File: src/rtl/pc_redirect_unit_pkg.sv
// Shared encodings for the IF-stage PC redirect logic: EX NextType codes and
// the fetch-control FSM states.
package pc_redirect_unit_pkg;

    localparam logic [1:0] NT_SEQ     = 2'b00;
    localparam logic [1:0] NT_PRED_OK = 2'b01;
    localparam logic [1:0] NT_MISPRED = 2'b10;
    localparam logic [1:0] NT_JUMP    = 2'b11;

    typedef enum logic [1:0] {
        BOOT    = 2'b00,
        RUN     = 2'b01,
        RECOVER = 2'b10
    } state_e;

    // Mispredicts and jumps are the only NextTypes that steer fetch away.
    function automatic logic is_redirect_type(input logic [1:0] nt);
        return (nt == NT_MISPRED) || (nt == NT_JUMP);
    endfunction

endpackage

File: src/rtl/pc_redirect_unit_sat_counter.sv
// Saturating event counter: counts up on inc and sticks at all-ones.
module sat_counter #(
    parameter int CNT_W = 16
) (
    input  logic             clk,
    input  logic             rst,
    input  logic             inc,
    output logic [CNT_W-1:0] cnt
);

    logic [CNT_W-1:0] cnt_reg;

    always_ff @(posedge clk or posedge rst) begin
        if (rst) begin
            cnt_reg <= '0;
        end else if (inc && (cnt_reg != {CNT_W{1'b1}})) begin
            cnt_reg <= cnt_reg + CNT_W'(1);
        end
    end

    assign cnt = cnt_reg;

endmodule

File: src/rtl/pc_redirect_unit.sv
// IF-stage PC register, next-PC selector, redirect/flush control and
// redirect event counters.
module pc_redirect_unit
    import pc_redirect_unit_pkg::*;
#(
    parameter int               WIDTH    = 32,
    parameter logic [WIDTH-1:0] RESET_PC = WIDTH'(32'h0000_3000),
    parameter int               CNT_W    = 16
) (
    input  logic             clk,
    input  logic             rst,
    input  logic [1:0]       next_type,
    input  logic [WIDTH-1:0] recover_pc,
    input  logic [WIDTH-1:0] jump_pc,
    input  logic             id_pred_taken,
    input  logic [WIDTH-1:0] id_pred_target,
    input  logic             stall,
    output logic [WIDTH-1:0] pc,
    output logic             if_valid,
    output logic             flush_ifid,
    output logic             flush_idex,
    output logic [CNT_W-1:0] mispred_cnt,
    output logic [CNT_W-1:0] jump_cnt,
    output logic [CNT_W-1:0] branch_cnt
);

    localparam logic [WIDTH-1:0] ALIGN_MASK = ~WIDTH'(3);
    localparam int               N_CNT      = 3;

    state_e           state_reg, state_next;
    logic [WIDTH-1:0] pc_reg, pc_next;
    logic             if_valid_reg;
    logic             redirect;
    logic             pred_redirect;

    assign redirect      = is_redirect_type(next_type) && (state_reg != BOOT);
    // ID-stage taken prediction only applies when ID holds a real instruction.
    assign pred_redirect = id_pred_taken && (state_reg == RUN) && !stall && !redirect;

    always_comb begin
        state_next = state_reg;
        unique case (state_reg)
            BOOT:    state_next = RUN;
            RUN:     state_next = redirect ? RECOVER : RUN;
            RECOVER: state_next = redirect ? RECOVER : RUN;
            default: state_next = BOOT;
        endcase
    end

    // A redirect wins over stall: the stalled younger instructions get flushed.
    always_comb begin
        pc_next = pc_reg + WIDTH'(4);
        if (next_type == NT_JUMP) begin
            pc_next = jump_pc & ALIGN_MASK;
        end else if (next_type == NT_MISPRED) begin
            pc_next = recover_pc & ALIGN_MASK;
        end else if (stall) begin
            pc_next = pc_reg;
        end else if (id_pred_taken && (state_reg == RUN)) begin
            pc_next = id_pred_target & ALIGN_MASK;
        end
    end

    always_ff @(posedge clk or posedge rst) begin
        if (rst) begin
            state_reg    <= BOOT;
            pc_reg       <= RESET_PC;
            if_valid_reg <= 1'b0;
        end else begin
            state_reg    <= state_next;
            pc_reg       <= pc_next;
            if_valid_reg <= !redirect;
        end
    end

    assign pc         = pc_reg;
    assign if_valid   = if_valid_reg;
    assign flush_idex = redirect && !rst;
    assign flush_ifid = (redirect || pred_redirect) && !rst;

    logic [N_CNT-1:0] cnt_inc;
    logic [CNT_W-1:0] cnt_val [N_CNT];

    assign cnt_inc[0] = (state_reg != BOOT) && (next_type == NT_MISPRED);
    assign cnt_inc[1] = (state_reg != BOOT) && (next_type == NT_JUMP);
    assign cnt_inc[2] = (state_reg != BOOT) &&
                        ((next_type == NT_PRED_OK) || (next_type == NT_MISPRED));

    generate
        for (genvar gi = 0; gi < N_CNT; gi++) begin : g_cnt
            sat_counter #(
                .CNT_W (CNT_W)
            ) u_cnt (
                .clk (clk),
                .rst (rst),
                .inc (cnt_inc[gi]),
                .cnt (cnt_val[gi])
            );
        end
    endgenerate

    assign mispred_cnt = cnt_val[0];
    assign jump_cnt    = cnt_val[1];
    assign branch_cnt  = cnt_val[2];

endmodule

File: config.mk
export PLATFORM = ihp-sg13g2
export DESIGN_NAME = pc_redirect_unit
export DESIGN_NICKNAME = d
export VERILOG_FILES = /design/src/rtl/pc_redirect_unit_pkg.sv /design/src/rtl/pc_redirect_unit_sat_counter.sv /design/src/rtl/pc_redirect_unit.sv
export SDC_FILE = /design/constraint.sdc
export NUM_CORES = 1
export LEC_CHECK = 0
export BUFFER_PORTS_ARGS = -buffer_cell sg13g2_buf_2
export CAP_MARGIN = 10
export CORE_MARGIN = 20
export CORE_UTILIZATION = 35
export CTS_BUF_LIST = sg13g2_buf_16
export CTS_CLUSTER_SIZE = 4
export DETAILED_ROUTE_END_ITERATION = 12
export GPL_TIMING_DRIVEN = 0
export MAX_ROUTING_LAYER = Metal4
export PLACE_DENSITY = 0.63
export SETUP_SLACK_MARGIN = 0.02
export SYNTH_ARGS = -nofsm -noshare
export SYNTH_HDL_FRONTEND = slang
export SYNTH_SLANG_ARGS = --single-unit
File: constraint.sdc
create_clock -name clk -period 5.49 [get_ports clk]
set_clock_uncertainty 0.2 [all_clocks]
set_input_delay 1.098 -clock clk [delete_from_list [all_inputs] [get_ports clk]]
set_output_delay 1.098 -clock clk [all_outputs]
set_load 0.05 [all_outputs]
Yosys cells after proc, flatten, opt, wreduce, memory -nomap -nowiden:

Cells that the tools add are included.
W data, S select, Z words.

* order comparisons: 0
* bitwise logic cells: 0
* divide/modulo/power cells: 0
* shifts and indexed selects: 0
* reductions and logical operators: 21
* add/subtract/negate cells: 4
* muxes and demuxes: 6
* $mul: 0
* equal/unequal tests: 9

Operators by type and width (count)
* $mux W32: 4
* $add A16 B1 Y16 const B: 3
* $ne A16 B16 Y1 const B: 3
* $add A32 B3 Y32 const B: 1
* $logic_and A1 B1 Y1: 12
* $eq A2 B2 Y1 const B: 3
* $eq A2 B1 Y1 const B: 2
* $pmux W2 S2: 1
* $logic_not A1 Y1: 3
* $logic_or A1 B1 Y1: 3
* $ne A3 B1 Y1 const B: 1
* $logic_not A2 Y1: 1
* $mux W2: 1
* $reduce_bool A2 Y1: 1
* $reduce_or A2 Y1: 1

* memories: 0
* input port bits: 102
* output and inout bits: 83
* memory bits (writable): 0
* ROM bits: 0
* word-level logic and storage cells: 46
* register bits after elaboration: 83
* bits in latches: 0

Depth between registers and ports, before layout:

Gate-level depths: netlist (run 1).

* word-level depth: 7
* depth in mapped cells: 8
* gate-level depth less buffers: 5

By module:

Synthesis (run 1) repeated with hierarchy kept, for this count alone.

* cells, all modules: 621
* area, all modules: 9318.3 um^2

By module, submodules not included
* pc_redirect_unit: instances 1, area each 5159.7 um^2, cells each 393, sequential area each 1616.6 um^2
* sat_counter: instances 3, area each 1386.2 um^2, cells each 76, sequential area each 783.8 um^2

Worst setup path before layout (run 1):

No wires, ideal clock.

* kind: input-to-output
* start: in rst
* end: out flush_ifid
* stages: 2
* required time: 4.192 ns
* setup slack: 1.493 ns
* buffers on the path: 0
* arrival: 2.699 ns
* cell sequence: inv_1 > and2_1

* cells in the longest elaborated chain, start to end: 2

RTL lines
* from (decl): RTL line pc_redirect_unit.sv:11 `input logic rst,`
* $logic_not A1 Y1 (no line)
* $logic_and A1 B1 Y1: RTL line pc_redirect_unit.sv:79 `assign flush_ifid = (redirect || pred_redirect) && !rst;`
* to (decl): RTL line pc_redirect_unit.sv:20 `output logic flush_ifid,`

No other way between the ends.

Worst setup path after layout (run 1):

* start: in id_pred_taken
* end: out flush_ifid

* cells in the longest elaborated chain, start to end: 5

RTL lines
* from (decl): RTL line pc_redirect_unit.sv:15 `input logic id_pred_taken,`
* $logic_and A1 B1 Y1 (3 in series): RTL line pc_redirect_unit.sv:38 `assign pred_redirect = id_pred_taken && (state_reg == RUN) && !stall && !redirect;`
* $logic_or A1 B1 Y1: RTL line pc_redirect_unit.sv:79
* $logic_and A1 B1 Y1: RTL line pc_redirect_unit.sv:79

No other way between the ends.

==> results.cfg, run 1 <==
[timing]
finalHoldViolCount = 0
fmax_mhz = 282
finalMaxSlewViolations = 0
rsz0062_at_grt = false
finalCritPeriodShare_pct = 64.6
relSlewSlack_pct = 87.0
tns_ns = 0
setup_violations = 0
worst_pin_slew_ns = 0.325
drv_fanout = 1
min_period_ns = 3.55

[yosys]
synth.distinct_cells = 32
ys_seq_area_share_pct = 43.1
yosysWarnings = 1
synthCells = 607
syn_area_mm2 = 0.00921
synth.largest_area_cell = dfrbpq_1
synth.top_cell.area_share_pct = 43.1
avgSynthCellArea_um2 = 15.2
ys.flop_type = dfrbpq_1
ys_ff_latch = 81
synth.area.top_cells = dfrbpq_1, xnor2_1, o21ai_1
yosys.cell_count.top_type = dfrbpq_1
synth_commonest_cells = dfrbpq_1, o21ai_1, nand2_1

[cells_and_area]
largest_reg_flops = 48
nets = 947
nFillCells = 1584
n_antenna_cell = 0
drive_gt1_share_pct = 24.6
syn2layout_area_growth_pct = 29.9

[global_route]
antenna_found_initial = 0
track_usage_pct = 12.3
grt_pass1_wl_mm = 40.0
grt_max_degree = 17
overflow = 0
grt_pass1_vias = 5393

[power_and_ir_drop]
ir_drop_mv = 2.80
p_per_area_mw_per_mm2 = 191
leakage_uw = 0.925
total_power_uw = 2290

[place]
gp_congestion = 0.749
port_buffers = 174
dp_hpwl_mm = 22.4

[clock_network]
cts_buffers = 17
cts.sinks = 81
cts_max_level = 4
cts_setup_buffers = 0
cts_resized = 0
cts_max_path_buffers = 2
clock_latency_ns = 0.22
cts_tree = done
path_clk_slew_ns = 0.02
cts_root_buffer = buf_16
hold_buffers = 0

[routing]
dr_wl_metal4_mm = 1.16
detail_route.first_pass.iterations = 4
wl_mm = 27.2
dr_wl_metal3_mm = 13.6
vias_per_cell = 5.97
via_count = 5118
detail-route-antenna-nets = 0
drt_iter0_markers = 238
wl_metal2_mm = 12.5
wire_per_inst_um = 31.7
drcViolationCount = 0

[run_status]
outcome = complete, but fails checks
violations = fanout limit

[flow_run]
maxCapViolCount = 0

[critical_path]
worst-path-max-fanout = 8
cp.required_ns = 4.19
startpoint_type = primary input
crit_arrival_ns = 2.25
crit_type = primary input to output pin
critical_path.endpoint_type = output pin

[min_path]
worstHoldPathType = register to register

[floorplan]
dieWidth_um = 202
n_tap_cell = 0
dieArea_mm2 = 0.0409
start_util_pct = 35.9
ios = 185
fp.dieH_um = 202
core_area_mm2 = 0.0257
core.rowCount = 42
stage by stage:
stage	area, µm²	instances	hold slack (ns)	setup WS [ns]	utilization [%]
after floorplan	9220	608	0.130	1.49	-
after global placement	10800	782	0.0821	0.848	42.0
after detailed placement	11100	826	0.0837	1.96	43.3
after CTS	12000	858	0.0907	1.95	46.6
after global routing	12000	858	0.102	1.87	46.6
final	12000	858	0.0868	1.94	46.6
cell type report:
cell class / instances / area [µm²] / area share, %
sequential: 81 / 3970 / 33.2
tie: 2 / 14.5 / 0.121
timing repair buffer: 218 / 1900 / 15.9
buffer: 39 / 316 / 2.64
inverter: 35 / 191 / 1.59
clock inverter: 15 / 81.6 / 0.682
multi-input combinational: 451 / 4730 / 39.5
clock buffer: 17 / 771 / 6.44
kinds of logic (layout without fill, tap and decap cells):
kind of cell | count (synthesis) | count (layout) | share of synthesized area, %
AND/OR/NAND/NOR | 249 | 249 | 25.4
AO/OA/AOI/OAI | 138 | 138 | 15.2
flip-flops | 81 | 81 | 43.1
buffers and inverters | 74 | 324 | 5.50
XOR/XNOR | 47 | 47 | 7.41
multiplexers | 17 | 17 | 3.35
other | 1 | 2 | 0.0788
path summary, 6_finish.rpt:
path / end / slack, ns / cells after the start / start
max: flush_ifid / 1.94 / 9 / id_pred_taken
min: g_cnt[1].u_cnt.cnt[7] / 0.09 / 1 / g_cnt[1].u_cnt.cnt[7]
max reg2reg: pc[7] / 3.61 / 10 / state_reg[0]
min reg2reg: g_cnt[1].u_cnt.cnt[7] / 0.09 / 1 / g_cnt[1].u_cnt.cnt[7]
max in group asynchronous: pc[28] / 3.17 / 6 / rst
min in group asynchronous: g_cnt[2].u_cnt.cnt[5] / 1.08 / 3 / rst
layout by cell type, fill, tap and decap left out, types with 7 or more instances in the layout:
| cell type | n |
|---|---|
| o21ai_1 | 52 |
| nor2_1 | 29 |
| mux2_1 | 17 |
| nor3_1 | 30 |
| xor2_1 | 10 |
| nor4_1 | 9 |
| nand2b_1 | 20 |
| a21o_1 | 14 |
| nand3_1 | 38 |
| and3_1 | 12 |
| a21oi_1 | 41 |
| nand2_1 | 44 |
| or2_1 | 7 |
| xnor2_1 | 37 |
| and2_1 | 20 |
| a221oi_1 | 11 |
| a22oi_1 | 19 |
| buf_2 | 184 |
| nand4_1 | 13 |
| buf_16 | 17 |
| or4_1 | 7 |
| buf_1 | 71 |
| inv_1 | 50 |
| dfrbpq_1 | 81 |
worst max-delay path, stage by stage:
cell      delay, ns
buf_2          0.07
nand3b_1       0.09
buf_1          0.10
buf_1          0.18
buf_1          0.15
buf_1          0.18
o21ai_1        0.13
and2_1         0.11
buf_2          0.15
layer usage:
layer   global-route usage (%)  part of all wire [%]  up-vias
Metal5                       -                     0        -
Metal4                       0                   4.3        0
Metal3                    15.9                    50      135
Metal2                    19.8                    46     2291
Metal1                       -                     -     2692
where the power goes:
part	switching, µW	internal [µW]
Combinational	405	202
Clock	203	454
Sequential	83.0	940
Total	691	1600
(Power assumes the default switching activity.)
==> run 2, diff against run 1 <==
Settings changed: ABC_AREA set to 1, PLACE_DENSITY 0.63 to 0.64.
Clock period 5.49 ns to 3.4 ns, I/O delays scaled along.
==> results.cfg, run 2 <==
[run_status]
outcome = complete, but fails checks
violations = fanout limit

[timing]
finalCritPeriodShare_pct = 87.7
relSlewSlack_pct = 88.9
rsz0062_at_grt = false
worst_pin_slew_ns = 0.279
drv_fanout = 1
finalHoldViolCount = 0
fmax_mhz = 335
min_period_ns = 2.98
setup_violations = 0
setup_ws_ns = 0.417
finalMaxSlewViolations = 0
tns_ns = 0

[critical_path]
r2r_start = pc[2]
crit_type = register to register
worst-path-max-fanout = 6
crit_arrival_ns = 2.86
setup.worst_path.start = pc[2]
cp.required_ns = 3.28
rrSetupSlack_ns = 0.42
ff2ff_path_depth = 15
startpoint_type = register
critical_path.endpoint_type = register

[floorplan]
core_area_mm2 = 0.0226
n_tap_cell = 0
fp.dieH_um = 193
ios = 185
dieArea_mm2 = 0.0374
start_util_pct = 36.5
core.rowCount = 39
dieWidth_um = 193

[yosys]
synth.distinct_cells = 32
synth.largest_area_cell = dfrbpq_1
yosysWarnings = 1
synthCells = 541
syn_area_mm2 = 0.00823
synth.area.top_cells = dfrbpq_1, o21ai_1, inv_1
ys_seq_area_share_pct = 48.2
synth_commonest_cells = dfrbpq_1, inv_1, o21ai_1
avgSynthCellArea_um2 = 15.2
synth.top_cell.area_share_pct = 48.2
yosys.cell_count.top_type = dfrbpq_1
ys.flop_type = dfrbpq_1
ys_ff_latch = 81

[global_route]
metal2_usage_pct = 21.5
antenna_found_initial = 0
grtUsagemetal3_pct = 13.5
grt_max_degree = 17
use_metal4_pct = 0.156
busiest_layer = Metal2
track_usage_pct = 11.9
grt_pass1_vias = 4763
grt_pass1_wl_mm = 35.0
overflow = 0

[cells_and_area]
drive_gt1_share_pct = 27.1
n_antenna_cell = 0
nets = 874
utilization_pct = 48.5
syn2layout_area_growth_pct = 32.9
final_cell_mix = buf_2, inv_1, dfrbpq_1
final_common_cell = buf_2
largest_reg_flops = 48

[routing]
drcViolationCount = 0
vias_per_cell = 5.87
wire_per_inst_um = 30.4
detail_route.first_pass.iterations = 4
dr_wl_metal3_mm = 10.6
detail-route-antenna-nets = 0
via_count = 4609
drt_iter0_markers = 278
wl_metal2_mm = 12.5
wl_mm = 23.8
dr_wl_metal4_um = 779

[power_and_ir_drop]
total_power_uw = 3620
leakage_uw = 0.791
p_per_area_mw_per_mm2 = 331
ir_drop_mv = 6.65

[clock_network]
cts_max_level = 4
clock_latency_ns = 0.22
cts.sinks = 81
path_clk_slew_ns = 0.03
cts_root_buffer = buf_16
hold_buffers = 0
cts_tree = done
cts_buffers = 17
cts_max_path_buffers = 2

[place]
gp_congestion = 0.695
pre_cts_slack_ns = 0.403
port_buffers = 175
dp_hpwl_mm = 19.8

[min_path]
worstHoldPathType = register to register
worstHoldStart = g_cnt[0].u_cnt.cnt[6]
hold_path_depth = 1

[flow_run]
maxCapViolCount = 0
[run 2: changes by cell type in the layout (fill, tap and decap cells not counted), sizes merged, moves of 12 or more]
cell / change
a221oi: +12
and2: -17
buf: -22
inv: +42
mux2: -17
nand3: -17
nor2: +17
nor3: -16
[run 2: area by class of cell]
cell class                 count  area, µm²
buffer                        24        245
clock buffer                  17        771
clock inverter                15       81.6
fill                        1375      11600
inverter                      77        426
multi-input combinational    358       3590
sequential                    81       3970
tie                            2       14.5
timing repair buffer         211       1850
[run 2: worst paths after layout]
path	to
max	pc[30]
min	g_cnt[0].u_cnt.cnt[6]
max reg2reg	pc[30]
min reg2reg	g_cnt[0].u_cnt.cnt[6]
max in group asynchronous	g_cnt[0].u_cnt.cnt[1]
min in group asynchronous	state_reg[1]
[run 2: critical path, cell delays in order (launching register included)]
cell,delay [ns]
dfrbpq_1,0.26
nand2_2,0.09
nor3_2,0.17
nand4_1,0.24
nor3_2,0.17
nand4_1,0.24
nor3_2,0.28
nand4_1,0.27
nor3_2,0.21
nand3_1,0.18
nor2_2,0.13
nand2_1,0.11
nand2_1,0.05
nand2_1,0.05
a21o_1,0.11
a22oi_1,0.07
[run 2: cell families after synthesis]
kind of cell / after synthesis / share of synthesized area, %
AND/OR/NAND/NOR: 177 / 18.7
flip-flops: 81 / 48.2
buffers and inverters: 101 / 8.15
other: 1 / 0.0882
XOR/XNOR: 36 / 6.35
AO/OA/AOI/OAI: 145 / 18.5
[run 2: layer usage]
layer   vias to the layer above  share of wire [%]
Metal3                      105                 44
Metal5                        -                  0
Metal2                     2131                 52
Metal4                        0                3.3
Metal1                     2373                  -
[run 2: timing repair]
| action | 4_1_cts | 5_1_grt |
|---|---|---|
| gates resized for setup | 0 | 0 |
| setup buffers | 0 | 1 |
| endpoints found under the setup margin | 0 | 2 |
[run 2: report_power, final]
part           total (µW)  internal (µW)  switching (µW)
logic                 920            289             631
clock network        1070            734             335
registers            1640           1530             105
[run 2: per-stage QoR]
stage / instance area, µm² / instances / hold WS [ns]
finish: 10900 / 785 / 0.0861
global route: 10900 / 785 / 0.103
global placement: 9830 / 717 / 0.0797
detailed placement: 10100 / 752 / 0.0816
floorplan: 8240 / 542 / 0.0740
CTS: 10900 / 784 / 0.0892
==> run 3, diff against run 2 <==
Settings changed: PLACE_DENSITY 0.64 to 0.67.
Clock period 3.4 ns to 2.7 ns, I/O delays scaled along.
==> results.cfg, run 3 (same netlist as run 2, synthesis figures left out) <==
[global_route]
antenna_found_initial = 0
grt_pass1_vias = 4851
grt_pass1_wl_mm = 34.9
grt_max_degree = 17
overflow = 0
track_usage_pct = 11.8

[power_and_ir_drop]
switching_power_uw = 1330
combPwrFrac_pct = 25.3
power.share.switching_pct = 29.2
clkPwrFrac_pct = 29.4
ir_drop_mv = 7.21
leakage_uw = 0.784
pwr-share-seq_pct = 45.2
p_int_uw = 3220
p_per_area_mw_per_mm2 = 411

[timing]
setup_violations = 0
rsz0062_at_grt = true
setup_ws_ns = 0.156
finalCritPeriodShare_pct = 94.2
relSlewSlack_pct = 88.5
fmax_mhz = 393
min_period_ns = 2.54
fin_hold_ws_ns = 0.0916
finalHoldViolCount = 0
drv_fanout = 1
worst_pin_slew_ns = 0.289
finalMaxSlewViolations = 0

[routing]
drcViolationCount = 0
detail_route.first_pass.iterations = 4
detail-route-antenna-nets = 0
wire_per_inst_um = 29.9
via_count = 4643
vias_per_cell = 5.80
wl_mm = 23.9
drt_iter0_markers = 278

[critical_path]
crit_arrival_ns = 2.45
cp_slowest_cell = dfrbpq_2
cp.required_ns = 2.61
crit_family = simple AND/OR/NAND/NOR gates
worst-path-max-fanout = 5
crit_top_cell = nor3_2
critPathMaxStageDelay_ns = 0.19
startpoint_type = register
critical_path.endpoint_type = register
critPathBufInv = 1
crit_chain = nand2_2, nor3_2, nand4_1, nor3_2, nand4_1, nor3_2, nand4_1, nor3_2, nand3_1, buf_1, nor3_2, nand2_2, nand2_2, nand3_1, nand2_1, nand2_1, nand2_1, nand2_1
crit_type = register to register

[cells_and_area]
drive_gt1_share_pct = 27.5
nFillCells = 1364
final_cell_area_mm2 = 0.0111
final_cell_mix = buf_2, inv_1, dfrbpq_1
syn2layout_area_growth_pct = 34.6
nets = 890
n_antenna_cell = 0
final_common_cell = buf_2
largest_reg_flops = 48

[floorplan]
core_area_mm2 = 0.0226
dieWidth_um = 193
core.rowCount = 39
fp.dieH_um = 193
ios = 185
start_util_pct = 36.5
dieArea_mm2 = 0.0374
n_tap_cell = 0

[clock_network]
cts.sinks = 81
clock_latency_ns = 0.22
path_clk_slew_ns = 0.02
cts_root_buffer = buf_16
cts_tree = done
cts_max_level = 4
cts_max_path_buffers = 2
cts_buffers = 17
hold_buffers = 0

[place]
postPlaceCellArea_mm2 = 0.0101
gp_congestion = 0.691
port_buffers = 175
pre_cts_slack_ns = -0.191
dp_hpwl_mm = 19.6

[run_status]
outcome = complete, but fails checks
violations = fanout limit

[min_path]
worstHoldPathType = register to register

[flow_run]
maxCapViolCount = 0
[run 3: power groups by stage]
| stage | sequential (µW) | clock [µW] | combinational (µW) |
|---|---|---|---|
| finish | 2060 | 1340 | 1150 |
| floorplan | 2420 | 0 | 405 |
| CTS | 2060 | 1360 | 1150 |
| global placement | 2070 | 0 | 1110 |
| detailed placement | 2070 | 0 | 1150 |
| global route | 2080 | 1420 | 1240 |
[run 3: per-stage QoR]
step / TNS [ns] / total power, µW / util (%) / instances
final: 0 / 4550 / 49.1 / 801
after global routing: -0.136 / 4740 / 49.1 / 801
after CTS: 0 / 4580 / 48.5 / 787
after detailed placement: -1.00 / 3220 / 44.6 / 751
after global placement: -23.95 / 3180 / 43.5 / 717
after floorplan: 0 / 2830 / - / 542
[run 3: per-layer routing]
| metal | track usage, % | vias up | wire length (µm) |
|---|---|---|---|
| Metal4 | 0.0962 | 0 | 542 |
| Metal2 | 21.1 | 2144 | 12600 |
| Metal1 | - | 2409 | - |
| Metal3 | 13.6 | 90 | 10700 |
| Metal5 | - | - | 0 |
[run 3: area by class of cell]
cell class                      instances  area [µm²]  share of cell area (%)
Buffer                                 24         245                    2.21
Clock buffer                           17         771                    6.96
Clock inverter                         15        81.6                   0.737
Inverter                               77         426                    3.85
Multi-Input combinational cell        358        3600                    32.5
Sequential cell                        81        3970                    35.9
Tie cell                                2        14.5                   0.131
Timing Repair Buffer                  227        1970                    17.7
[run 3: final timing paths]
path	start	to	slack [ns]	cells after the start
max in group asynchronous	rst	g_cnt[0].u_cnt.cnt[1]	0.98	6
setup reg to reg	pc[2]	pc[31]	0.16	18
setup / recovery	pc[2]	pc[31]	0.16	18
hold / removal	g_cnt[0].u_cnt.cnt[2]	g_cnt[0].u_cnt.cnt[2]	0.09	2
min in group asynchronous	rst	g_cnt[2].u_cnt.cnt[9]	0.56	3
hold reg to reg	g_cnt[0].u_cnt.cnt[2]	g_cnt[0].u_cnt.cnt[2]	0.09	2
[run 3: timing repair]
| item | in CTS | in global routing |
|---|---|---|
| endpoints found under the setup margin | 10 | 14 |
| setup buffers | 4 | 14 |
| resized for setup | 0 | 7 |
| pin swaps | 5 | 11 |
[run 3: tightest hold or removal path: cells and delay by family, from the launching register on]
family	cells	cell delay, ns
AO/OA/AOI/OAI	1	0.05
flip-flops	1	0.18
AND/OR/NAND/NOR	1	0.03
